<file path="config.mk">
export PLATFORM = ihp-sg13g2
export DESIGN_NAME = mem_wb_stage
export DESIGN_NICKNAME = d
export VERILOG_FILES = /design/src/rtl/miscv_pipe_pkg.sv /design/src/rtl/pipe_skid_buf.sv /design/src/rtl/mem_wb_stage.sv
export SDC_FILE = /design/constraint.sdc
export NUM_CORES = 1
export LEC_CHECK = 0
export BUFFER_PORTS_ARGS = -buffer_cell sg13g2_buf_1
export CELL_PAD_IN_SITES_DETAIL_PLACEMENT = 0
export CELL_PAD_IN_SITES_GLOBAL_PLACEMENT = 1
export CORE_MARGIN = 17
export CORE_UTILIZATION = 44
export CTS_CLUSTER_DIAMETER = 40
export DETAILED_ROUTE_END_ITERATION = 10
export GPL_ROUTABILITY_DRIVEN = 0
export PLACE_DENSITY = 0.83
export SLEW_MARGIN = 20
export SYNTH_ARGS = -nofsm -noshare
export SYNTH_HDL_FRONTEND = slang
export SYNTH_HIERARCHICAL = 1
export SYNTH_SLANG_ARGS = --single-unit
</file>
<file path="constraint.sdc">
create_clock -name CLK -period 1.47 [get_ports CLK]
set_clock_uncertainty 0.15 [all_clocks]
set_input_delay 0.294 -clock CLK [delete_from_list [all_inputs] [get_ports CLK]]
set_output_delay 0.294 -clock CLK [all_outputs]
set_load 0.005 [all_outputs]
</file>
<file path="src/rtl/miscv_pipe_pkg.sv">
// Shared pipeline types for the MISC-V core: MEM/WB payload layout and bubble constant.
package miscv_pipe_pkg;

    localparam int unsigned DEF_DATA_W = 16;
    localparam int unsigned DEF_RD_W   = 4;

    typedef struct packed {
        logic                  regwrite;
        logic                  regstore;
        logic [DEF_DATA_W-1:0] alu_result;
        logic [DEF_DATA_W-1:0] store_mem;
        logic [DEF_RD_W-1:0]   rd;
    } mem_wb_payload_t;

    localparam mem_wb_payload_t MEM_WB_BUBBLE = '0;

endpackage

</file>
<file path="src/rtl/pipe_skid_buf.sv">
// Generic two-entry skid register: main entry drives the output, skid entry absorbs
// one transfer under back-pressure so in_ready can be registered.
module pipe_skid_buf #(
    parameter int unsigned W = 8
) (
    input  logic         clk,
    input  logic         reset,
    input  logic         flush,
    input  logic         in_valid,
    output logic         in_ready,
    input  logic [W-1:0] in_data,
    output logic         out_valid,
    input  logic         out_ready,
    output logic [W-1:0] out_data
);

    typedef enum logic [1:0] {OCC_EMPTY, OCC_MAIN, OCC_FULL} occ_e;

    occ_e         state_q, state_d;
    logic [W-1:0] main_q, skid_q;
    logic         in_fire, out_fire;

    assign in_fire  = in_valid & in_ready;
    assign out_fire = out_valid & out_ready;

    always_ff @(posedge clk) begin
        if (reset) state_q <= OCC_EMPTY;
        else       state_q <= state_d;
    end

    always_comb begin
        state_d = state_q;
        if (flush) begin
            state_d = OCC_EMPTY;
        end else begin
            case (state_q)
                OCC_EMPTY: if (in_fire) state_d = OCC_MAIN;
                OCC_MAIN: begin
                    if (in_fire && !out_fire)      state_d = OCC_FULL;
                    else if (!in_fire && out_fire) state_d = OCC_EMPTY;
                end
                OCC_FULL:  if (out_fire) state_d = OCC_MAIN;
                default:   state_d = OCC_EMPTY;
            endcase
        end
    end

    // in_ready depends only on registered occupancy, never on out_ready.
    always_comb begin
        in_ready  = (state_q != OCC_FULL);
        out_valid = (state_q != OCC_EMPTY);
        out_data  = main_q;
    end

    always_ff @(posedge clk) begin
        if (reset || flush) begin
            main_q <= '0;
            skid_q <= '0;
        end else begin
            case (state_q)
                OCC_EMPTY: if (in_fire) main_q <= in_data;
                OCC_MAIN: begin
                    if (in_fire && out_fire) main_q <= in_data;
                    else if (in_fire)        skid_q <= in_data;
                end
                OCC_FULL:  if (out_fire) main_q <= skid_q;
                default: ;
            endcase
        end
    end

endmodule

</file>
<file path="src/rtl/mem_wb_stage.sv">
// MEM->WB pipeline register with ready/valid skid buffer, flush and bubble gating.
// Optional stall/bubble statistics counters when MISCV_PIPE_STAT_EN is defined.
module mem_wb_stage
    import miscv_pipe_pkg::*;
#(
    parameter int unsigned DATA_W = DEF_DATA_W,
    parameter int unsigned RD_W   = DEF_RD_W,
    parameter int unsigned CNT_W  = 16
) (
    input  logic              CLK,
    input  logic              Reset,
    input  logic              flush,
    input  logic              in_valid,
    output logic              in_ready,
    input  logic              in_regwrite,
    input  logic              in_regstore,
    input  logic [DATA_W-1:0] in_alu_result,
    input  logic [DATA_W-1:0] in_store_mem,
    input  logic [RD_W-1:0]   in_rd,
    output logic              out_valid,
    input  logic              out_ready,
    output logic              out_regwrite,
    output logic              out_regstore,
    output logic [DATA_W-1:0] out_alu_result,
    output logic [DATA_W-1:0] out_store_mem,
    output logic [RD_W-1:0]   out_rd
`ifdef MISCV_PIPE_STAT_EN
    ,
    output logic [CNT_W-1:0]  stall_cnt,
    output logic [CNT_W-1:0]  bubble_cnt
`endif
);

    localparam int unsigned PW = 2 + 2 * DATA_W + RD_W;

    logic [PW-1:0]     in_pl, out_pl;
    logic              pl_regwrite, pl_regstore;
    logic [DATA_W-1:0] pl_alu_result, pl_store_mem;
    logic [RD_W-1:0]   pl_rd;

    assign in_pl = {in_regwrite, in_regstore, in_alu_result, in_store_mem, in_rd};
    assign {pl_regwrite, pl_regstore, pl_alu_result, pl_store_mem, pl_rd} = out_pl;

    pipe_skid_buf #(.W(PW)) u_skid (
        .clk       (CLK),
        .reset     (Reset),
        .flush     (flush),
        .in_valid  (in_valid),
        .in_ready  (in_ready),
        .in_data   (in_pl),
        .out_valid (out_valid),
        .out_ready (out_ready),
        .out_data  (out_pl)
    );

    // Bubbles present an all-zero payload so the register file is never written.
    always_comb begin
        out_regwrite   = out_valid & pl_regwrite;
        out_regstore   = out_valid & pl_regstore;
        out_alu_result = out_valid ? pl_alu_result : '0;
        out_store_mem  = out_valid ? pl_store_mem  : '0;
        out_rd         = out_valid ? pl_rd         : '0;
    end

`ifdef MISCV_PIPE_STAT_EN
    logic           flush_drop;
    logic [1:0]     bubble_inc;
    logic [CNT_W:0] bubble_sum;

    // A flush discards a held entry unless the only entry leaves this cycle; !in_ready means two held.
    assign flush_drop = flush & (~in_ready | (out_valid & ~out_ready));
    assign bubble_inc = {1'b0, ~out_valid} + {1'b0, flush_drop};
    assign bubble_sum = {1'b0, bubble_cnt} + (CNT_W + 1)'(bubble_inc);

    always_ff @(posedge CLK) begin
        if (Reset) begin
            stall_cnt  <= '0;
            bubble_cnt <= '0;
        end else begin
            if (out_valid && !out_ready && stall_cnt != '1)
                stall_cnt <= stall_cnt + 1'b1;
            bubble_cnt <= bubble_sum[CNT_W] ? '1 : bubble_sum[CNT_W-1:0];
        end
    end
`endif

endmodule
</file>
Word-level counts from Yosys, hierarchy flattened
Index checks and enable logic that the tools add are counted.

Equal/unequal tests: 7. Multiplexer cells: 12. Bitwise logic cells: 5. Reduce and logical (&&, ||, !) cells: 13.

Operators with widths (number): $mux 38 (3); $pmux 38 s3 (1); $mux 16 (2); $mux 2 (4); $ne 2x1->1 const B (3); $pmux 2 s3 (1); $reduce_and 3->1 (2); $and 1x1->1 (4); $mux 4 (1); $reduce_and 4->1 (1); $logic_and 1x1->1 (3); $ne 3x1->1 const B (1); $reduce_bool 3->1 (1); $eq 2x1->1 const B (1); $eq 2x2->1 const B (1); $logic_not 1->1 (2); $logic_not 2->1 (1); $ne 2x2->1 const B (1); $reduce_bool 2->1 (1); $reduce_or 2->1 (1); $logic_or 1x1->1 (1); $not 1->1 (1).

Bits in registers: 78. Word-level logic and storage cells: 40.

Longest topological paths before layout
Gate-level depths: netlist of the first run.

Depth after elaboration: 7. Gate-level depth with buffers: 6. Mapped depth without buffers: 4.

By module
The synthesis of the first run kept the hierarchy.

By module, submodules not included: pipe_skid_buf (instances 1, cells each 396, area each 6843.9 sq um, sequential area each 3821.1 sq um); mem_wb_stage (instances 1, cells each 42, area each 495.3 sq um, sequential area each 0.0 sq um).

Least setup slack after synthesis of the first run
OpenSTA, ideal clock, no wires.

Path type: in2reg. Start point: input port Reset. End point: register u_skid.skid_q[18]. Setup time: 0.126 ns. Data arrival time: 0.829 ns. Required time: 1.194 ns. Path slack: 0.364 ns. Cell stages on the path: 5. Cell sequence: or2_1 buf_1 buf_1 buf_1 a21oi_1.

Cells in the longest elaborated chain, start to end: 1.

Ends and longest elaborated chain: start: declaration (RTL line mem_wb_stage.sv:11) `input logic Reset,`; $logic_or 1x1->1 (RTL line pipe_skid_buf.sv:56) `if (reset || flush) begin`; end signal: assignment (RTL line pipe_skid_buf.sv:64) `else if (in_fire) skid_q <= in_data;`; end: declaration (RTL line pipe_skid_buf.sv:20) `logic [W-1:0] main_q, skid_q;`.

No other way between the ends. A chain may end at the register's enable or synchronous reset.

Final worst setup path of the first run
Start point: register u_skid.state_q[1]. End point: output port out_store_mem[10].

Cells in the longest elaborated chain, start to end: 2.

Ends and longest elaborated chain: start: declaration (RTL line pipe_skid_buf.sv:19) `occ_e state_q, state_d;`; start signal: assignment (RTL line pipe_skid_buf.sv:28) `else state_q <= state_d;`; $reduce_bool 2->1 (RTL line pipe_skid_buf.sv:51) `out_valid = (state_q != OCC_EMPTY);`; $mux 16 (RTL line mem_wb_stage.sv:61) `out_store_mem = out_valid ? pl_store_mem : '0;`; end: declaration (RTL line mem_wb_stage.sv:25) `output logic [DATA_W-1:0] out_store_mem,`.

No other way between the ends.

==> results of run 1 <==
## report_power, final
part | switching, mW | internal, mW | total (mW)
combinational | 0.181 | 0.194 | 0.375
sequential | 0.0168 | 2.94 | 2.95
clock | 0.545 | 0.823 | 1.37
## layout by cell type, fill, tap and decap left out, types with 2 or more instances in the layout
cell type	instances
buf_1	102
o21ai_1	2
dlygate4sd3_1	32
nand2_1	78
buf_8	27
nand2b_1	4
or2_1	3
buf_4	7
buf_2	31
dfrbpq_1	76
dfrbpq_2	2
nor2b_1	3
nor3_1	38
a21oi_1	41
tiehi	78
inv_1	2
nor2_1	77
and2_1	38
mux2_1	38
## synthesized netlist by cell type
cell	instances
dfrbpq_1	78
nand2_1	78
nor2_1	77
a21oi_1	41
and2_1	38
mux2_1	38
nor3_1	38
buf_1	15
buf_2	7
buf_8	6
nand2b_1	4
or2_1	4
buf_16	3
buf_4	3
nor2b_1	3
o21ai_1	2
a22oi_1	1
nand3b_1	1
tiehi	1
## sequential cells by signal (all words and copies together), names as in the netlist
signal	cells
u_skid/skid_q	38
u_skid/out_data	38
u_skid/state_q	2
## final timing paths
path / end / from / depth (start not counted) / slack (ns)
setup reg to reg: u_skid/out_data[17]$_SDFFE_PP0P_ / u_skid/state_q[1]$_SDFFE_PP0P_ / 8 / 0.09
setup / recovery: out_store_mem[10] / u_skid/state_q[1]$_SDFFE_PP0P_ / 5 / -0.0003
hold / removal: u_skid/skid_q[26]$_SDFFE_PP0P_ / in_alu_result[6] / 3 / 0.02
hold reg to reg: u_skid/skid_q[5]$_SDFFE_PP0P_ / u_skid/skid_q[5]$_SDFFE_PP0P_ / 2 / 0.15
## area by class of cell
type / count / area (µm²) / share of cell area [%]
tie cells: 78 / 566.1 / 5.807
flip-flops and latches: 78 / 3825 / 39.23
multi-input cells: 325 / 3019 / 30.97
repair buffers: 183 / 1936 / 19.86
clock inverters: 2 / 10.89 / 0.1117
clock buffers: 17 / 391.9 / 4.020
## per-layer routing
metal   share of wire [%]  vias to the layer above
Metal5                  0                        -
Metal4               0.76                        0
Metal3                 42                       24
Metal2                 57                     1453
Metal1                  -                     1905
## critical path: stages, from the launching register on
cell      delay [ns]
dfrbpq_2        0.19
or2_2           0.17
buf_8           0.11
buf_8           0.08
and2_1          0.07
buf_2           0.08
## through the flow
stage,instances,utilization (%),hold slack (ns)
after floorplan,515,-,0.1273
after global placement,620,53.17,0.1332
after detailed placement,620,53.17,0.1391
after CTS,676,59.76,0.002685
after global routing,683,60.75,0.002488
final,683,60.75,0.01588
## cell families (layout without fill, tap and decap cells)
kind of cell,after synthesis,after routing,synth area share (%)
simple gates,243,243,26.25
flops,78,78,52.06
compound gates,44,44,5.463
mux,38,38,9.394
buf+inv,34,202,6.724
other cells,1,78,0.09889
## repair_timing
item | CTS | global route
hold buffers | 31 | 1
gates cloned | 0 | 0
resized for setup | 18 | 21
endpoints found under the setup margin | 40 | 34
hold endpoints to repair | 31 | 1
pin swaps | 1 | 1
setup buffers | 7 | 6
==> results.txt, run 1 <==
A synthesized cell averages 16.76 µm². The fraction of Metal3 tracks used by global routing is 11.50%. The Metal4 global-route usage is 0.01719%. The fraction of final layout cells with drive strength greater than 1 came out at 10.10%. The initial antenna violation count was 0. Data arrives at the worst endpoint at 1.03 ns. STA classifies the critical path startpoint as a flip-flop. The core region is 16050 µm².

The first routing iteration left 111 violations. The number of nets in the layout is 726. The final routed wire length divided by cell count is 21.04 µm. The max-fanout violation count came out at 1. The count of clock tree sinks is 78. The number of top-level pins is 83. The total setup violations reported at the end of the flow is 1.

The number of synthesis warnings came out at 4. TritonCTS built the clock tree. The die extent in x is 163.2 µm. The count of unresolved DRC violations after routing is 0. The die outline height is 163.2 µm. The number of buffers between clock root and the deepest sink came out at 2.

The max-slew violation count came to 0. The critical path capture point type is a primary output. The count of unique library cells instantiated by Yosys is 19. The power density over the cells is 481.7 nW/µm².

The clock latency on the worst-skew pair is 0.33 ns. The synthesized cell area came out at 7339 µm². The min-delay analysis places its worst path in the category input port to flip-flop. At the pin with the least slew margin, the transition time is 0.2588 ns.

Setup repair after global routing could not meet its margin everywhere. After global routing the overflow that remains totals 0. The largest net degree at the start of global routing came out at 17. The peak ir drop on the vdd network is 6.711 mV. The number of failing hold endpoints at the final stage came out at 0. The part of the cycle the worst path needs is 100.0%. The HPWL after detailed placement is 10740 µm. The run finished, with violations left. During placement, the flow inserted port buffers numbering 82. The global routing stage identified its most utilized layer as Metal2. The clock transition at the registers of the reported paths came out at 0.03 ns. The area share of the leading cell type in the synthesized netlist is 52.06%.

The number of vias in the routed layout came out at 3382. The cell leakage power is 449.4 nW. The clock tree synthesis step divided the H-tree into 4 levels. The wire length of the first global-routing pass is 23340 µm.

The final total negative setup slack came out at -0.0002740 ns. In this run the worst path has a maximum fanout of 6. Once layout is done, the placed cells without fillers occupy 9749 µm².

The TritonCTS buffer count came out at 17. The global-route usage over all layers came out at 7.671%. Power comes to 4.696 mW. Across the run, the number of max-cap violations was 0. After synthesis, flip-flops and latches occupy 52.06% of the total area. The routed design uses 6065 µm of Metal3 wire. The number of cell rows is 33. In the post-synthesis netlist, the biggest area contributors are dfrbpq_1 52%, mux2_1 9.4%, nand2_1 7.7%. The normalized max-slew margin is 89.68%. The critical setup path kind is flip-flop to primary output.

Counting flops and latches in the post-synthesis netlist gives 78. In the routed layout, each cell is associated on average with a via count of 4.952. The shortest period the worst path allows is 1.470 ns. The post-synthesis cell count came out at 438.

The number of filler instances in the final layout came out at 876. The initial cell density of the core came out at 45.74%. dfrbpq_1 takes more of the synthesized area than any other cell. Detailed routing placed a total of 109 µm of wire on Metal4. Once detail routing completed, the nets flagged for antenna violations numbered 0. The worst slack after detailed placement is 0.04310 ns.

At the worst endpoint, the required time is 1.03 ns. After detailed placement, the total cell area comes to 8531 µm². The count of inserted tapcells came out at 0. The routed length on Metal2 came out at 8196 µm.

The final reports fail on max-fanout violations, negative setup slack. The root buffer cell chosen for the clock tree is buf_4. The via count of the first global-routing pass came out at 3715. The setup slack after layout is -0.0002740 ns.

The fraction of Metal2 tracks used by global routing came out at 20.14%. The post-synthesis to final-layout area growth came out at 32.83%. After detailed routing, the total wire length is 14370 µm. The first detailed-routing pass took 4 iterations.

The die outline area is 26620 µm². The number of antenna diodes is 0. Timing would allow up to 0.6801 GHz.
(Power assumes the default switching activity.)
==> run 2: changes to the inputs <==
- SYNTH_HIERARCHICAL: 1 -> not set
==> run 2 against run 1 <==
The flow finishes with violations (max-fanout violations). Utilization rose by 0.46 points. Critical path depth did not move. Synthesized area rose by 0.62%. Fmax rose by 2.7%. Final area rose by 1.1%. Setup slack improved by 0.039 ns. First-iteration DRC count rose by 11%. Global-route usage fell by 0.15 points. Cell count fell by 0.88%. Clock-buffer cell count did not move. Critical endpoint is now out_regstore. Power rose by 0.39%.
==> results.txt, run 2 <==
The biggest area contributor in the post-synthesis netlist is dfrbpq_1. The number of cells on the worst reg-to-reg path is 7. The Metal3 routed wirelength is 6170 µm. The path with the worst hold slack has its endpoint at u_skid.skid_q[1]$_SDFFE_PP0P_. The capturing point of the worst reg2reg path is u_skid.out_data[30]$_SDFFE_PP0P_.

The die outline area came out at 26750 µm². The routed length on Metal2 is 7790 µm. The final antenna-violating net count is 0. The worst hold path belongs to the class input port to flip-flop.

By count the netlist is led by 78 x dfrbpq_1, 78 x nand2_1, 78 x nor2_1. Detailed placement finished with a half-perimeter wire length of 10610 µm. The number of cell rows is 33. After clock tree synthesis, the clock-pin slew on the worst setup and hold paths is 0.03 ns. The wire length of the first global-routing pass came out at 22870 µm. The critical setup path kind is flip-flop to primary output.

The count of input and output buffers came out at 82. Across every metal layer, demand over resource in global routing totals 7.521%. The power density over the cells is 478.2 nW/µm².

The largest individual stage delay along the critical path comes from the cell dfrbpq_2. The post-layout instance area came out at 9859 µm². The count of inserted tapcells is 0. The setup check on the worst reg-to-reg path leaves a slack of 0.15 ns. The sequential area share after synthesis came out at 51.74%.

For the finished layout, the period the worst path requires is 1.431 ns. The achievable clock frequency is 0.6988 GHz. The synthesized design contains 78 register bits. The signal on the critical path passes through nor2_2 -> buf_8 -> buf_2 -> nor2b_1 -> buf_2. The buffer type at the clock tree root is buf_4. The power after layout came out at 4.714 mW. After detailed routing, the average wire length per cell comes to 20.99 µm. The worst hold path begins at in_rd[1]. The most common library cell in the layout ignoring fill and taps is buf_1. In this run the tightest slew margin relative to its limit is 90.68%. Max-cap violations in this run came to 0. The number of buffers between clock root and the deepest sink came out at 2. The via count of the first global-routing pass came to 3663. STA classifies the critical path endpoint as a primary output. The clock latency on the worst-skew pair came out at 0.33 ns. The TritonCTS buffer count came out at 17. After technology mapping, the gate count stands at 440.

The number of top-level pins came out at 83. The worst setup path is launched from a flip-flop. The cell leakage power is 444.7 nW.

The average cell area after synthesis came out at 16.78 µm². Measured on the finished design, the core utilization comes to 61.21%. The area share of the leading cell type in the synthesized netlist came out at 51.74%. The die outline height came out at 163.6 µm. The H-tree depth is 4. The highest fanout seen on the critical path came out at 7. The critical path's largest stage delay is 0.21 ns. The number of failing hold endpoints at the final stage came out at 0.

Setup violations remaining at the end of the flow were counted as 0. Setup repair after global routing could not meet its margin everywhere. The pre-antenna-repair detailed-routing pass consisted of 4 iterations. The initial antenna violation count was 0. The arrival time of data at the critical path endpoint is 0.99 ns. For this design, the sink count on the clock tree is 78. The final reports fail on max-fanout violations. The placed instances occupy a cell area of 8640 µm².

The run finished, with violations left. The initial cell density of the core is 45.85%. The area of the core is 16110 µm². After synthesis, the netlist uses 20 different library cells. After layout, the worst path uses 97.35% of the clock period.

The max-fanout violation count is 1. The most used flip-flop cell after synthesis is dfrbpq_1. After synthesis, the cell types taking the most area are dfrbpq_1 52%, mux2_1 9.3%, nand2_1 7.7%.

The required time at the endpoint of the critical path is 1.03 ns. The fraction of final layout cells with drive strength greater than 1 is 15.95%. From synthesis to final layout, the design area changed by 33.51%. Measured along the x axis, the die boundary spans 163.6 µm. The worst-case hold slack is 0.01096 ns. The synthesized cell area is 7385 µm². Wire segments on Metal4 add up to 247 µm in the final route. The routed via count divided by cell count came out at 5.055.

The first routing iteration left 123 violations. The routed wire length is 14210 µm. The number of antenna diodes is 0. The peak ir drop on the vdd network came out at 4.790 mV. In the layout the commonest cells are 84 x buf_1, 78 x nand2_1, 78 x tiehi.

The number of filler instances in the final layout is 859. The number of vias in the routed layout came out at 3422. After detailed routing, the number of remaining DRC violations is 0.

The cell count of the worst hold path came out at 3. The clock tree from TritonCTS is built. The number of synthesis warnings came out at 1. The worst register-to-register path begins at u_skid.state_q[1]$_SDFFE_PP0P_. The max-slew violation count is 0. The remaining global-route overflow is 0. At the pin with the least slew margin, the transition time is 0.2338 ns.

The most numerous cell type found on the critical path is buf_2. The largest net degree at the start of global routing came out at 17. The final layout contains 720 nets.
## run 2: worst max path at each step
stage / start / to / slack (ns) / cells after the start
2_1_floorplan: u_skid.state_q[1]$_SDFFE_PP0P_ / out_alu_result[10] / 0.33 / 4
3_3_place_gp: out_ready / u_skid.skid_q[31]$_SDFFE_PP0P_ / 0.1 / 7
3_5_place_dp: out_ready / u_skid.out_data[24]$_SDFFE_PP0P_ / 0.06 / 7
4_1_cts: u_skid.state_q[1]$_SDFFE_PP0P_ / out_alu_result[12] / -0.03 / 5
5_1_grt: u_skid.state_q[1]$_SDFFE_PP0P_ / out_alu_result[15] / -0.03 / 5
6_report: u_skid.state_q[1]$_SDFFE_PP0P_ / out_regstore / 0.04 / 5
## run 2: layer usage
metal	share of wire (%)	up-vias	global-route usage [%]
Metal4	1.7	0	0
Metal1	-	1893	-
Metal2	55	1495	18.95
Metal5	0	-	0
Metal3	43	34	11.89
## run 2: cell families (layout without fill, tap and decap cells)
family / after synthesis / count (layout) / share of synthesized area (%)
AND/OR/NAND/NOR: 243 / 243 / 28.08
flip-flops: 78 / 78 / 51.74
AO/OA/AOI/OAI: 44 / 44 / 5.429
multiplexers: 38 / 38 / 9.337
buffers and inverters: 36 / 196 / 5.307
other: 1 / 78 / 0.09828
## run 2: worst max-delay path, delay by kind of cell, from the launching register on
kind	cells	cell delay, ns
flops	1	0.21
simple gates	2	0.16
buf+inv	3	0.29
## run 2: timing repair
| item | CTS | global route |
|---|---|---|
| pin swaps | 0 | 1 |
| endpoints found under the hold margin | 30 | 3 |
| resized for setup | 11 | 43 |
| endpoints found under the setup margin | 39 | 30 |
| setup buffers | 0 | 8 |
| hold buffers | 30 | 3 |
## run 2: stage by stage
step	TNS (ns)	setup slack, ns	instances
floorplan	0	0.3260	517
global placement	0	0.09859	616
detailed placement	0	0.06203	617
CTS	-0.5442	-0.03198	666
global route	-0.7142	-0.03497	677
finish	0	0.03899	677
## run 2: cell type report
type	instances	area, µm²	share of cell area (%)
tie cells	78	566.1	5.742
inverters	2	10.89	0.1104
repair buffers	175	1854	18.81
flip-flops and latches	78	3825	38.79
clock inverters	2	10.89	0.1104
clock buffers	17	391.9	3.975
multi-input cells	325	3201	32.46
## run 2: report_power, final
part | internal, mW | total (mW) | switching, mW
clock | 0.823 | 1.36 | 0.538
sequential | 2.93 | 2.95 | 0.0163
combinational | 0.210 | 0.402 | 0.192
total | 3.97 | 4.71 | 0.747
==> run 3: changes to the inputs <==
==> constraint.sdc (replaced) <==
create_clock -name CLK -period 1.47 [get_ports CLK]
set_clock_uncertainty 0.15 [all_clocks]
set_input_delay 0 -clock CLK [delete_from_list [all_inputs] [get_ports CLK]]
set_output_delay 0 -clock CLK [all_outputs]
set_load 0.005 [all_outputs]
==> run 3 against run 2 <==
The run still ends with max-fanout violations unresolved. Global-route usage decreased by 0.45 points. Setup slack improved by 0.074 ns. Flip-flop and latch count unchanged. Die area unchanged. Critical path type is now flip-flop to flip-flop. Largest power group unchanged. Highest routed layer unchanged.
==> results.txt, run 3 (same netlist as run 2, synthesis figures left out) <==
The number of buffers between clock root and the deepest sink came out at 2. The max-slew violation count came out at 0. The post-layout instance area came out at 9707 µm². The die extent in x came out at 163.6 µm. After clock tree synthesis, the clock-pin slew on the worst setup and hold paths is 0.03 ns. The highest fanout seen on the critical path is 8. The total setup violations reported at the end of the flow is 0. The initial antenna violation count came out at 0. The part of the cycle the worst path needs came out at 92.34%. Max-cap violations in this run came to 0. For this block, the routed nets add up to 13290 µm of wire. For this run, the total global-route usage over all layers was measured as 7.076%. The flow ran to the end, but the final reports show violations.

The analysis attributes to cell leakage a power of 446.8 nW. During tapcell insertion the tool placed 0 well taps. Relative to the synthesized area, the layout overhead comes to 31.45%. The buffer type at the clock tree root is buf_4. At the pin with the least slew margin, the transition time is 0.2079 ns.

The number of nets in the layout is 723. The max-fanout violation count is 1. The number of failing hold endpoints at the final stage is 0.

For this block, the initial DRC count from the detailed router was 94. The area of all sequential standard cells is 3823 µm². The final total negative setup slack is 0 ns.

The min-delay analysis places its worst path in the category input port to flip-flop. The area of the core came out at 16110 µm². The number of vias in the routed layout is 3337. The number of cell rows came out at 33.

Leaving out fill and tap cells, the most frequent cells in the layout are 123 x buf_1, 78 x tiehi, 77 x nand2_1, 77 x nor2_1, 77 x dfrbpq_1. The clock latency on the worst-skew pair is 0.33 ns. The remaining global-route overflow is 0. The filler cells instantiated in the layout total 886. The initial cell density of the core came out at 45.85%.

STA puts the critical path data arrival time at 1.42 ns. The achievable clock frequency is 0.7367 GHz. The via count of the first global-routing pass came out at 3672. After detailed routing, the number of remaining DRC violations is 0. The largest net degree at the start of global routing came out at 17. The worst setup path is of the flip-flop to flip-flop kind.

The count of input and output buffers is 82. The fraction of final layout cells with drive strength greater than 1 came out at 7.500%. The floorplan step set the die height to 163.6 µm.

The shortest period the worst path allows is 1.357 ns. The worst-case hold slack is 0.06991 ns. The TritonCTS buffer count came out at 17. The routed via count divided by cell count came out at 4.907.

The number of setup buffers added after CTS is 0. The count of nets left with antenna violations once routing finished came out at 0. The required time at the endpoint of the critical path came out at 1.53 ns. The number of antenna diodes came out at 0. The library cell used most frequently in the layout, excluding fill and tap cells, is buf_1.

The H-tree depth is 4. The normalized max-slew margin came out at 91.71%. The die covers 26750 µm². Clock tree synthesis found a total of 78 sinks.

The number of top-level pins is 83. The first detailed-routing pass ran for 4 iterations. The final routed wire length divided by cell count is 19.54 µm. Setup repair after global routing left no endpoint under its margin. The first global-routing pass estimated 21700 µm of wire. The HPWL after detailed placement came out at 10460 µm. The power density over the cells came out at 481.1 nW/µm². STA classifies the critical path startpoint as a flip-flop.

TritonCTS built the clock tree. The final reports fail on max-fanout violations. In the final layout, the multi-input gates occupy 3172 µm². The worst setup path is captured at a flip-flop.

VDD sags by at most 5.835 mV. The placement-stage cell area is 8559 µm².
## run 3: cell count changes in the layout (fill, tap and decap cells not counted), moves of 5 or more
cell	change
buf_1	+39
buf_2	-35
buf_4	-5
buf_8	-7
dlygate4sd3_1	+12
nor2b_1	+9
nor2b_2	-9
## run 3: path summary, 6_finish.rpt
kind                                                      from                             end  cells after the start  slack (ns)
worst max-delay path            u_skid.state_q[1]$_SDFFE_PP0P_   u_skid.skid_q[7]$_SDFFE_PP0P_                      6        0.11
worst min-delay path                                  in_rd[0]   u_skid.skid_q[0]$_SDFFE_PP0P_                      4        0.07
worst max register to register  u_skid.state_q[1]$_SDFFE_PP0P_   u_skid.skid_q[7]$_SDFFE_PP0P_                      6        0.11
worst min register to register  u_skid.skid_q[20]$_SDFFE_PP0P_  u_skid.skid_q[20]$_SDFFE_PP0P_                      2        0.15
## run 3: final cells by class
type | instances | share of cell area, %
inverter | 2 | 0.1121
tie | 78 | 5.832
sequential | 78 | 39.38
timing repair buffer | 178 | 17.85
clock buffer | 17 | 4.037
clock inverter | 2 | 0.1121
multi-input combinational | 325 | 32.67
## run 3: report_power, final
group | switching [mW] | internal, mW
clock network | 0.525 | 0.823
registers | 0.0163 | 2.94
logic | 0.180 | 0.190
## run 3: metal layers
layer | routed length [µm] | vias to the layer above | share of wire [%] | track usage [%]
Metal5 | 0 | - | 0 | 0
Metal4 | 189 | 0 | 1.4 | 0
Metal3 | 5947 | 29 | 45 | 11.88
Metal2 | 7150 | 1414 | 54 | 16.94
Metal1 | - | 1894 | - | -
## run 3: what timing repair did
item	CTS	global route
gates cloned	0	0
gates resized for setup	1	3
hold endpoints to repair	78	0
setup endpoints to repair	2	1
hold buffers	45	0
## run 3: stage by stage
stage,cells,utilization (%),power [mW],setup slack [ns]
finish,680,60.27,4.670,0.1126
global route,680,60.27,4.833,0.01990
CTS,680,60.22,4.715,0.01313
detailed placement,616,53.14,3.280,0.1638
global placement,616,53.14,3.275,0.1993
floorplan,517,-,3.190,0.4098
## run 3: critical path: stages, from the launching register on
cell and delay, ns:
dfrbpq_1 0.24, nand2b_1 0.12, nor2_1 0.10, buf_2 0.13
nand2_1 0.06, a21oi_1 0.06, dlygate4sd3_1 0.38
